## config.mk

```make
export PLATFORM = asap7
export DESIGN_NAME = stream_pool_unit
export DESIGN_NICKNAME = d
export VERILOG_FILES = /design/src/rtl/stream_pool_unit.sv
export SDC_FILE = /design/constraint.sdc
export NUM_CORES = 1
export LEC_CHECK = 0
export BUFFER_PORTS_ARGS = -buffer_cell BUFx3_ASAP7_75t_R
export CAP_MARGIN = 20
export CORE_MARGIN = 1
export CORE_UTILIZATION = 50
export CORNER = WC
export CTS_CLUSTER_SIZE = 16
export DETAILED_ROUTE_END_ITERATION = 6
export GPL_ROUTABILITY_DRIVEN = 0
export PLACE_DENSITY_LB_ADDON = 0.15
export SYNTH_ARGS = -nofsm -noshare
export SYNTH_HDL_FRONTEND = slang
export SYNTH_SLANG_ARGS = --single-unit
```

## constraint.sdc

```tcl
# times in ps, capacitances in fF
create_clock -name clk -period 1645 [get_ports clk]
set_clock_uncertainty 10 [all_clocks]
set_input_delay 329 -clock clk [delete_from_list [all_inputs] [get_ports clk]]
set_output_delay 329 -clock clk [all_outputs]
set_load 0.5 [all_outputs]
```

## src/rtl/stream_pool_unit.sv

```systemverilog
// Streaming P x P non-overlapping pooling stage (MAX or AVERAGE) for the CNN datapath.
// Raster-order pixels in, one pooled pixel per completed window out over valid/ready.
//
// state    | meaning
// ST_IDLE  | waiting for start; no input accepted
// ST_RUN   | accepting pixels and pooling windows
// ST_DRAIN | all pixels taken, waiting for the output register to empty
module stream_pool_unit #(
  parameter int IN_WIDTH     = 10,
  parameter int IN_HEIGHT    = 10,
  parameter int NUM_FEATURES = 2,
  parameter int DATA_WIDTH   = 8,
  parameter int POOL_SIZE    = 2
) (
  input  logic                                 clk,
  input  logic                                 rst_cnn,
  input  logic                                 start,
  input  logic                                 mode,
  input  logic                                 in_valid,
  output logic                                 in_ready,
  input  logic [NUM_FEATURES*DATA_WIDTH-1:0]   in_data,
  output logic                                 out_valid,
  input  logic                                 out_ready,
  output logic [NUM_FEATURES*DATA_WIDTH-1:0]   out_data,
  output logic                                 out_last,
  output logic                                 busy,
  output logic                                 frame_done
);

  localparam int LOG_P      = (POOL_SIZE == 4) ? 2 : 1;
  localparam int ACC_W      = DATA_WIDTH + 2 * LOG_P;
  localparam int OUT_WIDTH  = IN_WIDTH / POOL_SIZE;
  localparam int OUT_HEIGHT = IN_HEIGHT / POOL_SIZE;
  localparam int COL_W      = $clog2(IN_WIDTH + 1);
  localparam int ROW_W      = $clog2(IN_HEIGHT + 1);
  localparam int BUS_W      = NUM_FEATURES * DATA_WIDTH;

  localparam logic [COL_W-1:0] COL_LAST     = COL_W'(IN_WIDTH - 1);
  localparam logic [ROW_W-1:0] ROW_LAST     = ROW_W'(IN_HEIGHT - 1);
  localparam logic [COL_W-1:0] COL_KEEP     = COL_W'(OUT_WIDTH * POOL_SIZE);
  localparam logic [ROW_W-1:0] ROW_KEEP     = ROW_W'(OUT_HEIGHT * POOL_SIZE);
  localparam logic [COL_W-1:0] WIN_COL_LAST = COL_W'(OUT_WIDTH - 1);
  localparam logic [ROW_W-1:0] WIN_ROW_LAST = ROW_W'(OUT_HEIGHT - 1);

  generate
    if (POOL_SIZE != 2 && POOL_SIZE != 4) begin : g_bad_pool
      $error("stream_pool_unit: POOL_SIZE must be 2 or 4");
    end
  endgenerate

  typedef enum logic [1:0] {
    ST_IDLE  = 2'd0,
    ST_RUN   = 2'd1,
    ST_DRAIN = 2'd2
  } state_t;

  state_t                    state_q, state_d;
  logic [COL_W-1:0]          col_q, col_d;
  logic [ROW_W-1:0]          row_q, row_d;
  logic                      mode_q, mode_d;
  logic signed [ACC_W-1:0]   acc_q [OUT_WIDTH][NUM_FEATURES];
  logic signed [ACC_W-1:0]   acc_d [OUT_WIDTH][NUM_FEATURES];
  logic                      out_valid_q, out_valid_d;
  logic [BUS_W-1:0]          out_data_q, out_data_d;
  logic                      out_last_q, out_last_d;
  logic                      busy_q, busy_d;
  logic                      frame_done_q, frame_done_d;

  logic                      accept;
  logic                      out_fire;
  logic                      in_keep;
  logic                      win_first;
  logic                      win_last;
  logic                      win_done;
  logic                      frame_end_px;
  logic [COL_W-1:0]          win_col;
  logic [ROW_W-1:0]          win_row;
  logic signed [ACC_W-1:0]   px_ext [NUM_FEATURES];
  logic signed [ACC_W-1:0]   cur    [NUM_FEATURES];
  logic signed [ACC_W-1:0]   upd    [NUM_FEATURES];
  logic [BUS_W-1:0]          result;

  assign out_fire     = out_valid_q && out_ready;
  assign in_ready     = (state_q == ST_RUN) && (!out_valid_q || out_ready);
  assign accept       = in_valid && in_ready;
  assign win_col      = col_q >> LOG_P;
  assign win_row      = row_q >> LOG_P;
  assign in_keep      = (col_q < COL_KEEP) && (row_q < ROW_KEEP);
  assign win_first    = (col_q[LOG_P-1:0] == '0) && (row_q[LOG_P-1:0] == '0);
  assign win_last     = (&col_q[LOG_P-1:0]) && (&row_q[LOG_P-1:0]);
  assign win_done     = accept && in_keep && win_last;
  assign frame_end_px = (col_q == COL_LAST) && (row_q == ROW_LAST);

  // Per-channel datapath: sign-extend the pixel, fetch its column entry, fold it in.
  always_comb begin
    result = '0;
    for (int f = 0; f < NUM_FEATURES; f++) begin
      px_ext[f] = {{(ACC_W-DATA_WIDTH){in_data[f*DATA_WIDTH+DATA_WIDTH-1]}},
                   in_data[f*DATA_WIDTH +: DATA_WIDTH]};
      cur[f] = '0;
      for (int e = 0; e < OUT_WIDTH; e++) begin
        if (win_col == COL_W'(e)) begin
          cur[f] = acc_q[e][f];
        end
      end
      if (win_first) begin
        upd[f] = px_ext[f];
      end else if (mode_q) begin
        upd[f] = cur[f] + px_ext[f];
      end else begin
        upd[f] = (px_ext[f] > cur[f]) ? px_ext[f] : cur[f];
      end
      // The window sum divided by P*P always lands back inside DATA_WIDTH.
      result[f*DATA_WIDTH +: DATA_WIDTH] =
        DATA_WIDTH'(mode_q ? (upd[f] >>> (2 * LOG_P)) : upd[f]);
    end
  end

  always_comb begin
    for (int e = 0; e < OUT_WIDTH; e++) begin
      for (int f = 0; f < NUM_FEATURES; f++) begin
        acc_d[e][f] = acc_q[e][f];
        if (accept && in_keep && (win_col == COL_W'(e))) begin
          acc_d[e][f] = upd[f];
        end
      end
    end
  end

  always_comb begin
    state_d      = state_q;
    col_d        = col_q;
    row_d        = row_q;
    mode_d       = mode_q;
    out_valid_d  = out_valid_q;
    out_data_d   = out_data_q;
    out_last_d   = out_last_q;
    frame_done_d = 1'b0;

    if (out_fire) begin
      out_valid_d = 1'b0;
      out_last_d  = 1'b0;
    end
    // A load may coincide with the handshake above, keeping one beat per cycle.
    if (win_done) begin
      out_valid_d = 1'b1;
      out_data_d  = result;
      out_last_d  = (win_row == WIN_ROW_LAST) && (win_col == WIN_COL_LAST);
    end

    if (accept) begin
      if (col_q == COL_LAST) begin
        col_d = '0;
        row_d = (row_q == ROW_LAST) ? '0 : row_q + 1'b1;
      end else begin
        col_d = col_q + 1'b1;
      end
    end

    case (state_q)
      ST_IDLE: begin
        if (start) begin
          state_d = ST_RUN;
          mode_d  = mode;
          col_d   = '0;
          row_d   = '0;
        end
      end
      ST_RUN: begin
        if (accept && frame_end_px) begin
          state_d = ST_DRAIN;
        end
      end
      ST_DRAIN: begin
        if (!out_valid_q || out_fire) begin
          state_d      = ST_IDLE;
          frame_done_d = 1'b1;
        end
      end
      default: state_d = ST_IDLE;
    endcase

    busy_d = (state_d != ST_IDLE);
  end

  always_ff @(posedge clk or negedge rst_cnn) begin
    if (!rst_cnn) begin
      state_q      <= ST_IDLE;
      col_q        <= '0;
      row_q        <= '0;
      mode_q       <= 1'b0;
      out_valid_q  <= 1'b0;
      out_data_q   <= '0;
      out_last_q   <= 1'b0;
      busy_q       <= 1'b0;
      frame_done_q <= 1'b0;
      for (int e = 0; e < OUT_WIDTH; e++) begin
        for (int f = 0; f < NUM_FEATURES; f++) begin
          acc_q[e][f] <= '0;
        end
      end
    end else begin
      state_q      <= state_d;
      col_q        <= col_d;
      row_q        <= row_d;
      mode_q       <= mode_d;
      out_valid_q  <= out_valid_d;
      out_data_q   <= out_data_d;
      out_last_q   <= out_last_d;
      busy_q       <= busy_d;
      frame_done_q <= frame_done_d;
      for (int e = 0; e < OUT_WIDTH; e++) begin
        for (int f = 0; f < NUM_FEATURES; f++) begin
          acc_q[e][f] <= acc_d[e][f];
        end
      end
    end
  end

  assign out_valid  = out_valid_q;
  assign out_data   = out_data_q;
  assign out_last   = out_last_q;
  assign busy       = busy_q;
  assign frame_done = frame_done_q;

endmodule
```

==> metrics.txt, run 1 <==
hold_sp out_data[4]; TritonCTS clock tree built; Worst-Skew Late Latency 126 ps; status finished clean; fmax 0.860 GHz; final setup fails 0; Initial DRC Count 339; Crit path required time 1727 ps; setup slack after layout 482 ps; worst reg2reg setup slack 482 ps; post-CTS sizing 0; CTS sink cnt 131; asr flop ratio synth 100%; H-tree levels 4; critical path class flip-flop to flip-flop; via count 10800; clock transition at the registers of the reported paths 24 ps; worst hold slack 73.6 ps; WL M2 1270 um; drc violations 0; maximum vdd ir drop 1.22 mV; nets@finish 1229; Rows 61; synthesized area per cell 0.132 um2; fin. max-slew vios 0; Routed M4 length 389 um; synthesis-to-layout area growth 9.77%; WL final 3290 um; CP Launch Type flip-flop; WL M3 1590 um; Die Y 18.8 um; CP endpoint kind flip-flop; global-route usage over all layers 11.4%; # IOs 43; unrepaired setup endpoints after global routing no; largest net degree at the start of global routing 71; global-route wire length before repair 5030 um; setup bufs post-CTS 0; Worst-Margin Slew 249 ps; layout cell share with drive strength beyond 1 30.8%; hold crit path type flip-flop to flip-flop; most frequent cells in the layout DFFASRHQNx1, TIEHIx1, AO21x1; vias in the first global route 9240; # Max-Cap Violations 0; #FFs+latches synth 131; 1st-pass router iterations 4; synth unique cells 51; WP data arrival 1245 ps; Reg2Reg Depth 18; fin crit share 70.7%; Power Dens Cells 4410 mW/mm2; mapped cell area 141 um2; clk buf depth 2; synthesized instance count 1068; CTS Buf Count 17; Seq/Total Area, Yosys 35.2%; reg2reg end acc_q[38]; ys flop type DFFASRHQNx1; clock root buffer master BUFx4; setup TNS 0 ps; Initial Util 51.2%; hold endpoint out_data[4]; number of hold buffers added after cts 0; Remaining Overflow, GRT 0; I/O Buffers 42; crit path max fanout 26; Final ANT Viol Nets 0; vias per cell 8.03; Placement Setup Slack 496 ps; worst r2r src col_q[3]; Final Hold Fails 0; relative max-transition margin 22.3%; minimum clock period 1163 ps; WL/cell 2.46 um; Worst Hold Path Cells 1; antenna cells 0; number of synthesis warnings 1; crit path from col_q[3]; die area 353 um2; static leakage 1430 nW; detailed placement HPWL 2370 um; Core Box Area 276 um2; die width 18.8 um
-- layout make-up --
cell class / instances / area [um2]
Timing Repair Buffer: 59 / 4.99
Inverter: 98 / 4.34
Clock buffer: 21 / 3.92
Tap cell: 122 / 3.56
Multi-Input combinational cell: 766 / 81.1
Tie cell: 131 / 5.73
Sequential cell: 131 / 49.7
Fill cell: 1499 / 121
Clock inverter: 11 / 1.55
-- metal layers --
layer,vias up,share of wire [%],GRT usage [%]
M1,3890,-,-
M2,6079,38,29.2
M3,737,48,22.4
M4,47,12,2.41
M5,0,1.4,1.88
M6,0,0,0
M7,-,0,0
-- critical path, stage by stage, from the launching register on --
cell and delay, ps:
DFFASRHQNx1 192, BUFx2 135, NAND2x1 25, OA211x2 65, AOI211x1 87, OA21x2 62
AOI221x1 33, FAx1 65, INVx1 40, AND2x2 41, OA31x2 37, MAJx2 52
MAJx2 46, MAJx2 47, OA21x2 42, AND4x1 31, NOR3x1 34, AND2x2 44
OA21x2 34
-- Yosys cell counts (all sizes together), types with 4 or more instances --
cell type	n	area (um2)
AO22	4	0.525
XNOR2	17	2.74
NAND2	108	9.56
OR5	4	0.467
AOI22	8	1.17
AOI221	6	1.22
AOI21	14	1.63
OA21	89	9.08
AO221	6	0.889
AND4	16	1.63
AO211	12	2.80
BUF	72	5.92
OAI21	16	1.87
AO21	111	9.72
AND5	7	0.816
AND3	32	2.80
DFFASRHQN	131	49.7
INV	98	4.34
OR3	47	4.11
OAI22	6	0.875
AO32	9	1.05
OR4	19	1.94
AND2	71	6.27
OA222	6	1.05
MAJ	8	1.05
OR2	20	1.75
OA22	14	2.04
AOI211	11	1.92
NOR2	56	4.90
OA211	28	3.27
-- worst max-delay path by stage --
stage	to
floorplan	acc_q[78]
global placement	acc_q[78]
detailed placement	acc_q[78]
CTS	acc_q[78]
global route	acc_q[78]
finish	acc_q[38]
-- state kept, by name (all words and copies together), names as in the netlist --
signal      flops
acc_q         100
busy            1
col_q           4
frame_done      1
mode_q          1
out_data       16
out_last        1
out_valid       1
row_q           4
state_q         2
-- where the power goes --
group	switching [mW]	internal, mW
clock	0.0335	0.0418
sequential	0.0258	0.126
combinational	0.241	0.214
-- metrics by stage --
stage          power [mW]  instances  instance area [um2]  utilization, %
2_1_floorplan       0.548       1198                  147               -
3_3_place_gp        0.602       1307                  149            54.2
3_5_place_dp        0.604       1307                  149            54.2
4_1_cts             0.681       1339                  155            56.2
5_1_grt             0.708       1339                  155            56.2
6_report            0.684       1339                  155            56.2
-- kinds of logic (layout without fill, tap and decap cells) --
kind of cell / Yosys count / after routing / synth area share [%]
buffers and inverters: 170 / 189 / 7.28
AND/OR/NAND/NOR: 385 / 385 / 24.8
flip-flops: 131 / 131 / 35.2
AO/OA/AOI/OAI: 351 / 351 / 29.3
XOR/XNOR: 19 / 19 / 2.17
adder cells (fa/ha/maj): 11 / 11 / 1.18
other: 1 / 131 / 0.0310
Note: power is estimated with default switching activity, not from simulation.
==> run 2, diff against run 1 <==
==> constraint.sdc (replaced) <==
# times in ps, capacitances in fF
create_clock -name clk -period 1030 [get_ports clk]
set_clock_uncertainty 10 [all_clocks]
set_input_delay 206 -clock clk [delete_from_list [all_inputs] [get_ports clk]]
set_output_delay 206 -clock clk [all_outputs]
set_load 0.5 [all_outputs]
==> metrics.txt, run 2 (synthesis gave the netlist of run 1 again) <==
Reg2Reg Depth 17 (was 18); final core area utilization 56.7% (was 56.2%); clock transition at the registers of the reported paths 24 ps (about the same); final setup fails 0 (unchanged); fmax 1.02 GHz (was 0.860 GHz); clk buf depth 2 (unchanged); setup TNS 0 ps (unchanged); relative max-transition margin 19.4% (was 22.3%); Final Hold Fails 0 (unchanged); WL/cell 2.45 um (was 2.46 um); global-route wire length before repair 5110 um (was 5030 um); nets@finish 1246 (was 1229); worst hold slack 73.4 ps (was 73.6 ps); layout cell share with drive strength beyond 1 31.8% (was 30.8%); static leakage 1460 nW (was 1430 nW); Rows 61 (unchanged); status finished clean (unchanged); # Max-Cap Violations 0 (unchanged); WL M2 1310 um (was 1270 um); global-route usage over all layers 11.7% (was 11.4%); Final ANT Viol Nets 0 (unchanged); vias in the first global route 9313 (was 9240); Crit path required time 1113 ps (was 1727 ps); number of flip-flops in the largest register 100 (unchanged); die width 18.8 um (unchanged); WL M3 1570 um (was 1590 um); vias per cell 7.98 (was 8.03); detailed placement HPWL 2420 um (was 2370 um); fin crit share 95.2% (was 70.7%); WL final 3320 um (was 3290 um); CP Launch Type flip-flop (unchanged); hold endpoint out_data[4] (unchanged); Reg area 49.7 um2 (unchanged); Tot Pwr 1.10 mW (was 0.684 mW); H-tree levels 4 (unchanged); post-CTS sizing 0 (unchanged); I/O Buffers 42 (unchanged); antenna cells 0 (unchanged); CP endpoint kind flip-flop (unchanged); synthesis-to-layout area growth 10.8% (was 9.77%); Routed M4 length 384 um (was 389 um); TritonCTS clock tree built (unchanged); Fill cells 1500 (was 1499); CTS sink cnt 131 (unchanged); worst reg2reg setup slack 50 ps (was 482 ps); CTS Buf Count 17 (unchanged); die area 353 um2 (unchanged); via count 10800 (about the same); fin. max-slew vios 0 (unchanged); Worst-Skew Late Latency 127 ps (was 126 ps); Initial DRC Count 333 (was 339); Die Y 18.8 um (unchanged); largest net degree at the start of global routing 70 (was 71); clock root buffer master BUFx4 (unchanged); most frequent cells in the layout DFFASRHQNx1, TIEHIx1, AO21x1 (unchanged); reg2reg end acc_q[38] (unchanged); maximum vdd ir drop 2.06 mV (was 1.22 mV); Initial Util 51.2% (unchanged); crit path max fanout 22 (was 26); largest register by flop count acc_q (unchanged); Worst-Margin Slew 258 ps (was 249 ps); 1st-pass router iterations 4 (unchanged); Worst Hold Path Cells 1 (unchanged); critical path class flip-flop to flip-flop (unchanged); number of hold buffers added after cts 0 (unchanged); Remaining Overflow, GRT 0 (unchanged); WP data arrival 1063 ps (was 1245 ps); hold crit path type flip-flop to flip-flop (unchanged); worst r2r src col_q[3] (unchanged); unrepaired setup endpoints after global routing no (unchanged); setup bufs post-CTS 0 (unchanged); area of the multi-input gates 81.1 um2 (unchanged); drc violations 0 (unchanged); # IOs 43 (unchanged); minimum clock period 980 ps (was 1163 ps); Power Dens Cells 7040 mW/mm2 (was 4410 mW/mm2); Core Box Area 276 um2 (unchanged); hold_sp out_data[4] (unchanged)
## run 2: cell types whose count changed in the layout (fill, tap and decap cells not counted), sizes merged
cell | previous run | this run
INV | 107 | 108
BUF | 80 | 96
## run 2: area by class of cell
| cell class | instances | area share [%] |
|---|---|---|
| timing repair buffer | 76 | 4.13 |
| clock buffer | 20 | 2.46 |
| inverter | 98 | 2.78 |
| tie | 131 | 3.67 |
| multi-input combinational | 766 | 51.9 |
| sequential | 131 | 31.8 |
| tap | 122 | 2.28 |
| clock inverter | 12 | 1.01 |
## run 2: layer usage
metal  part of all wire, %  global-route usage (%)  vias up
M6                       0                       0        0
M4                      12                    2.29       62
M1                       -                       -     3925
M5                     1.8                    2.26        0
M2                      39                    30.5     6088
M7                       0                       0        -
M3                      47                    22.3      745
## run 2: power by group
part           internal [mW]  leakage (nW)  switching [mW]
Clock                 0.0660          98.3          0.0540
Sequential             0.201           329          0.0415
Combinational          0.348          1030           0.388
## run 2: per-stage QoR
stage / setup WS [ps] / cell area (um2) / std cells
after floorplan: 114 / 147 / 1198
after global placement: 63.9 / 151 / 1324
after detailed placement: 58.4 / 151 / 1324
after CTS: 55.4 / 156 / 1356
after global routing: 19.0 / 156 / 1356
final: 49.8 / 156 / 1356
## run 2: how the worst max path moves through the flow
stage | from | endpoint | depth (start not counted)
floorplan | in_data[2] | acc_q[78] | 17
global placement | in_data[2] | acc_q[18] | 17
detailed placement | in_data[2] | acc_q[18] | 17
CTS | col_q[3] | acc_q[38] | 17
global route | col_q[3] | acc_q[38] | 17
finish | col_q[3] | acc_q[38] | 17
## run 2: worst max-delay path, stage by stage (launching register included)
cell	delay [ps]
DFFASRHQNx1	152
INVx3	80
OR4x1	53
AND2x2	45
AO21x1	44
AOI221x1	40
FAx1	66
INVx1	38
AND2x2	40
OA31x2	37
MAJx2	52
MAJx2	47
MAJx2	47
OA21x2	42
AND4x1	32
NOR3x1	37
AND2x2	46
OA21x2	35
==> run 3, diff against run 2 <==
--- a/config.mk
+++ b/config.mk
@@ -7,6 +7,7 @@
 export LEC_CHECK = 0
 export BUFFER_PORTS_ARGS = -buffer_cell BUFx3_ASAP7_75t_R
 export CAP_MARGIN = 20
+export CORE_ASPECT_RATIO = 1.5
 export CORE_MARGIN = 1
 export CORE_UTILIZATION = 50
 export CORNER = WC
==> metrics.txt, run 3 (synthesis gave the netlist of run 1 again) <==
static leakage 1460 nW (about the same); die area 355 um2 (was 353 um2); CTS sink cnt 131 (unchanged); crit path max fanout 33 (was 22); die width 15.7 um (was 18.8 um); # Max-Cap Violations 0 (unchanged); Worst-Margin Slew 237 ps (was 258 ps); Remaining Overflow, GRT 0 (unchanged); Power Dens Cells 7050 mW/mm2 (was 7040 mW/mm2); setup slack after layout 44.1 ps (was 49.8 ps); critical-path cell list BUFx6f, NAND2x1, AO211x2, AND2x2, AO21x1, AOI221x1, FAx1, INVx1, AND2x2, OA31x2, MAJx2, MAJx2, MAJx2, OA21x2, AND4x1, NOR3x1, AND2x2, OA21x2 (was INVx3, OR4x1, AND2x2, AO21x1, AOI221x1, FAx1, INVx1, AND2x2, OA31x2, MAJx2, MAJx2, MAJx2, OA21x2, AND4x1, NOR3x1, AND2x2, OA21x2); vias in the first global route 9699 (was 9313); Final ANT Viol Nets 0 (unchanged); # IOs 43 (unchanged); relative max-transition margin 25.8% (was 19.4%); synthesis-to-layout area growth 11.1% (was 10.8%); largest net degree at the start of global routing 73 (was 70); Pint 0.619 mW (was 0.615 mW); I/O Buffers 42 (unchanged); unrepaired setup endpoints after global routing no (unchanged); clock root buffer master BUFx4 (unchanged); fin crit share 95.7% (was 95.2%); WL/cell 2.61 um (was 2.45 um); detailed placement HPWL 2590 um (was 2420 um); Sw Share 43.9% (was 44.0%); Critical-path top delay cell DFFASRHQNx1 (unchanged); Initial DRC Count 297 (was 333); nets@finish 1248 (was 1246); placed inst area 152 um2 (was 151 um2); minimum clock period 986 ps (was 980 ps); Final Hold Fails 0 (unchanged); Buf+Inv Stages, Crit Path 2 (unchanged); dpl cells 1354 (was 1324); via count 10900 (was 10800); fin. max-slew vios 0 (unchanged); clock transition at the registers of the reported paths 22 ps (was 24 ps); Initial Util 51.0% (was 51.2%); 1st-pass router iterations 4 (unchanged); post-CTS sizing 0 (unchanged); final setup fails 0 (unchanged); H-tree levels 4 (unchanged); largest register by flop count acc_q (unchanged); post-route design area 157 um2 (was 156 um2); Die Y 22.6 um (was 18.8 um); Psw 0.486 mW (was 0.484 mW); WL final 3610 um (was 3320 um); number of flip-flops in the largest register 100 (unchanged); status finished clean (unchanged); vias per cell 7.85 (was 7.98); Core Box Area 277 um2 (was 276 um2); Worst-Skew Late Latency 128 ps (was 127 ps); power share of the clock group 10.7% (was 10.9%); hold_sp out_data[4] (unchanged); CTS Buf Count 17 (unchanged); CP Launch Type flip-flop (unchanged); setup bufs post-CTS 0 (unchanged); delay-heaviest family, CP compound AO/OA/AOI/OAI gates (was simple AND/OR/NAND/NOR gates); critical path class flip-flop to flip-flop (unchanged); WP data arrival 1070 ps (was 1063 ps); CP max stage delay 125 ps (was 152 ps); Crit path required time 1114 ps (was 1113 ps); hold crit path type flip-flop to flip-flop (unchanged); antenna cells 0 (unchanged); clk buf depth 2 (unchanged); CP endpoint kind flip-flop (unchanged); number of hold buffers added after cts 0 (unchanged); fmax 1.01 GHz (was 1.02 GHz); global-route wire length before repair 5450 um (was 5110 um); TritonCTS clock tree built (unchanged); maximum vdd ir drop 1.90 mV (was 2.06 mV); worst r2r src col_q[1] (was col_q[3]); most frequent cells in the layout DFFASRHQNx1, TIEHIx1, AO21x1 (unchanged); Placement Setup Slack 29.3 ps (was 58.4 ps); drc violations 0 (unchanged); setup TNS 0 ps (unchanged); Non-Filler Instances 1384 (was 1356); global-route usage over all layers 12.6% (was 11.7%); part of the power in registers 21.4% (was 22.1%); Rows 75 (was 61); combinational power share 67.9% (was 67.0%); layout cell share with drive strength beyond 1 31.8% (unchanged); crit path from col_q[1] (was col_q[3])
## run 3: final timing paths
path                               end  slack [ps]  depth (start not counted)
setup / recovery             acc_q[78]          44                         18
hold / removal             out_data[4]          85                          1
setup reg to reg             acc_q[78]          44                         18
hold reg to reg            out_data[4]          85                          1
max in group asynchronous    acc_q[85]         692                          2
min in group asynchronous    acc_q[52]         103                          1
## run 3: layer usage
layer	wire, um	up-vias	global-route usage, %	part of all wire (%)
M7	0	-	0	0
M6	0	0	0	0
M5	92	0	3.07	2.5
M4	348	81	2.66	9.6
M3	1990	665	28.4	55
M2	1180	6195	26.6	33
M1	-	3926	-	-
## run 3: layout make-up
class | count | area [um2]
inverters | 98 | 4.34
flip-flops and latches | 131 | 49.7
fillers | 1539 | 120
tie cells | 131 | 5.73
clock buffers | 20 | 3.98
multi-input cells | 766 | 81.1
well taps | 150 | 4.37
repair buffers | 78 | 6.66
clock inverters | 10 | 0.904
## run 3: through the flow
stage / power [mW] / util (%) / hold slack [ps]
CTS: 1.10 / 56.7 / 82.9
detailed placement: 0.980 / 54.9 / 83.1
global placement: 0.977 / 54.9 / 81.9
floorplan: 0.875 / - / 70.3
global route: 1.14 / 56.7 / 86.6
finish: 1.11 / 56.7 / 84.8
## run 3: power groups by stage
stage                     logic (mW)  registers [mW]  clock network (mW)
after detailed placement       0.742           0.239                   0
after global placement         0.738           0.239                   0
after CTS                      0.745           0.237               0.119
after global routing           0.780           0.240               0.124
after floorplan                0.642           0.233                   0
final                          0.751           0.237               0.118
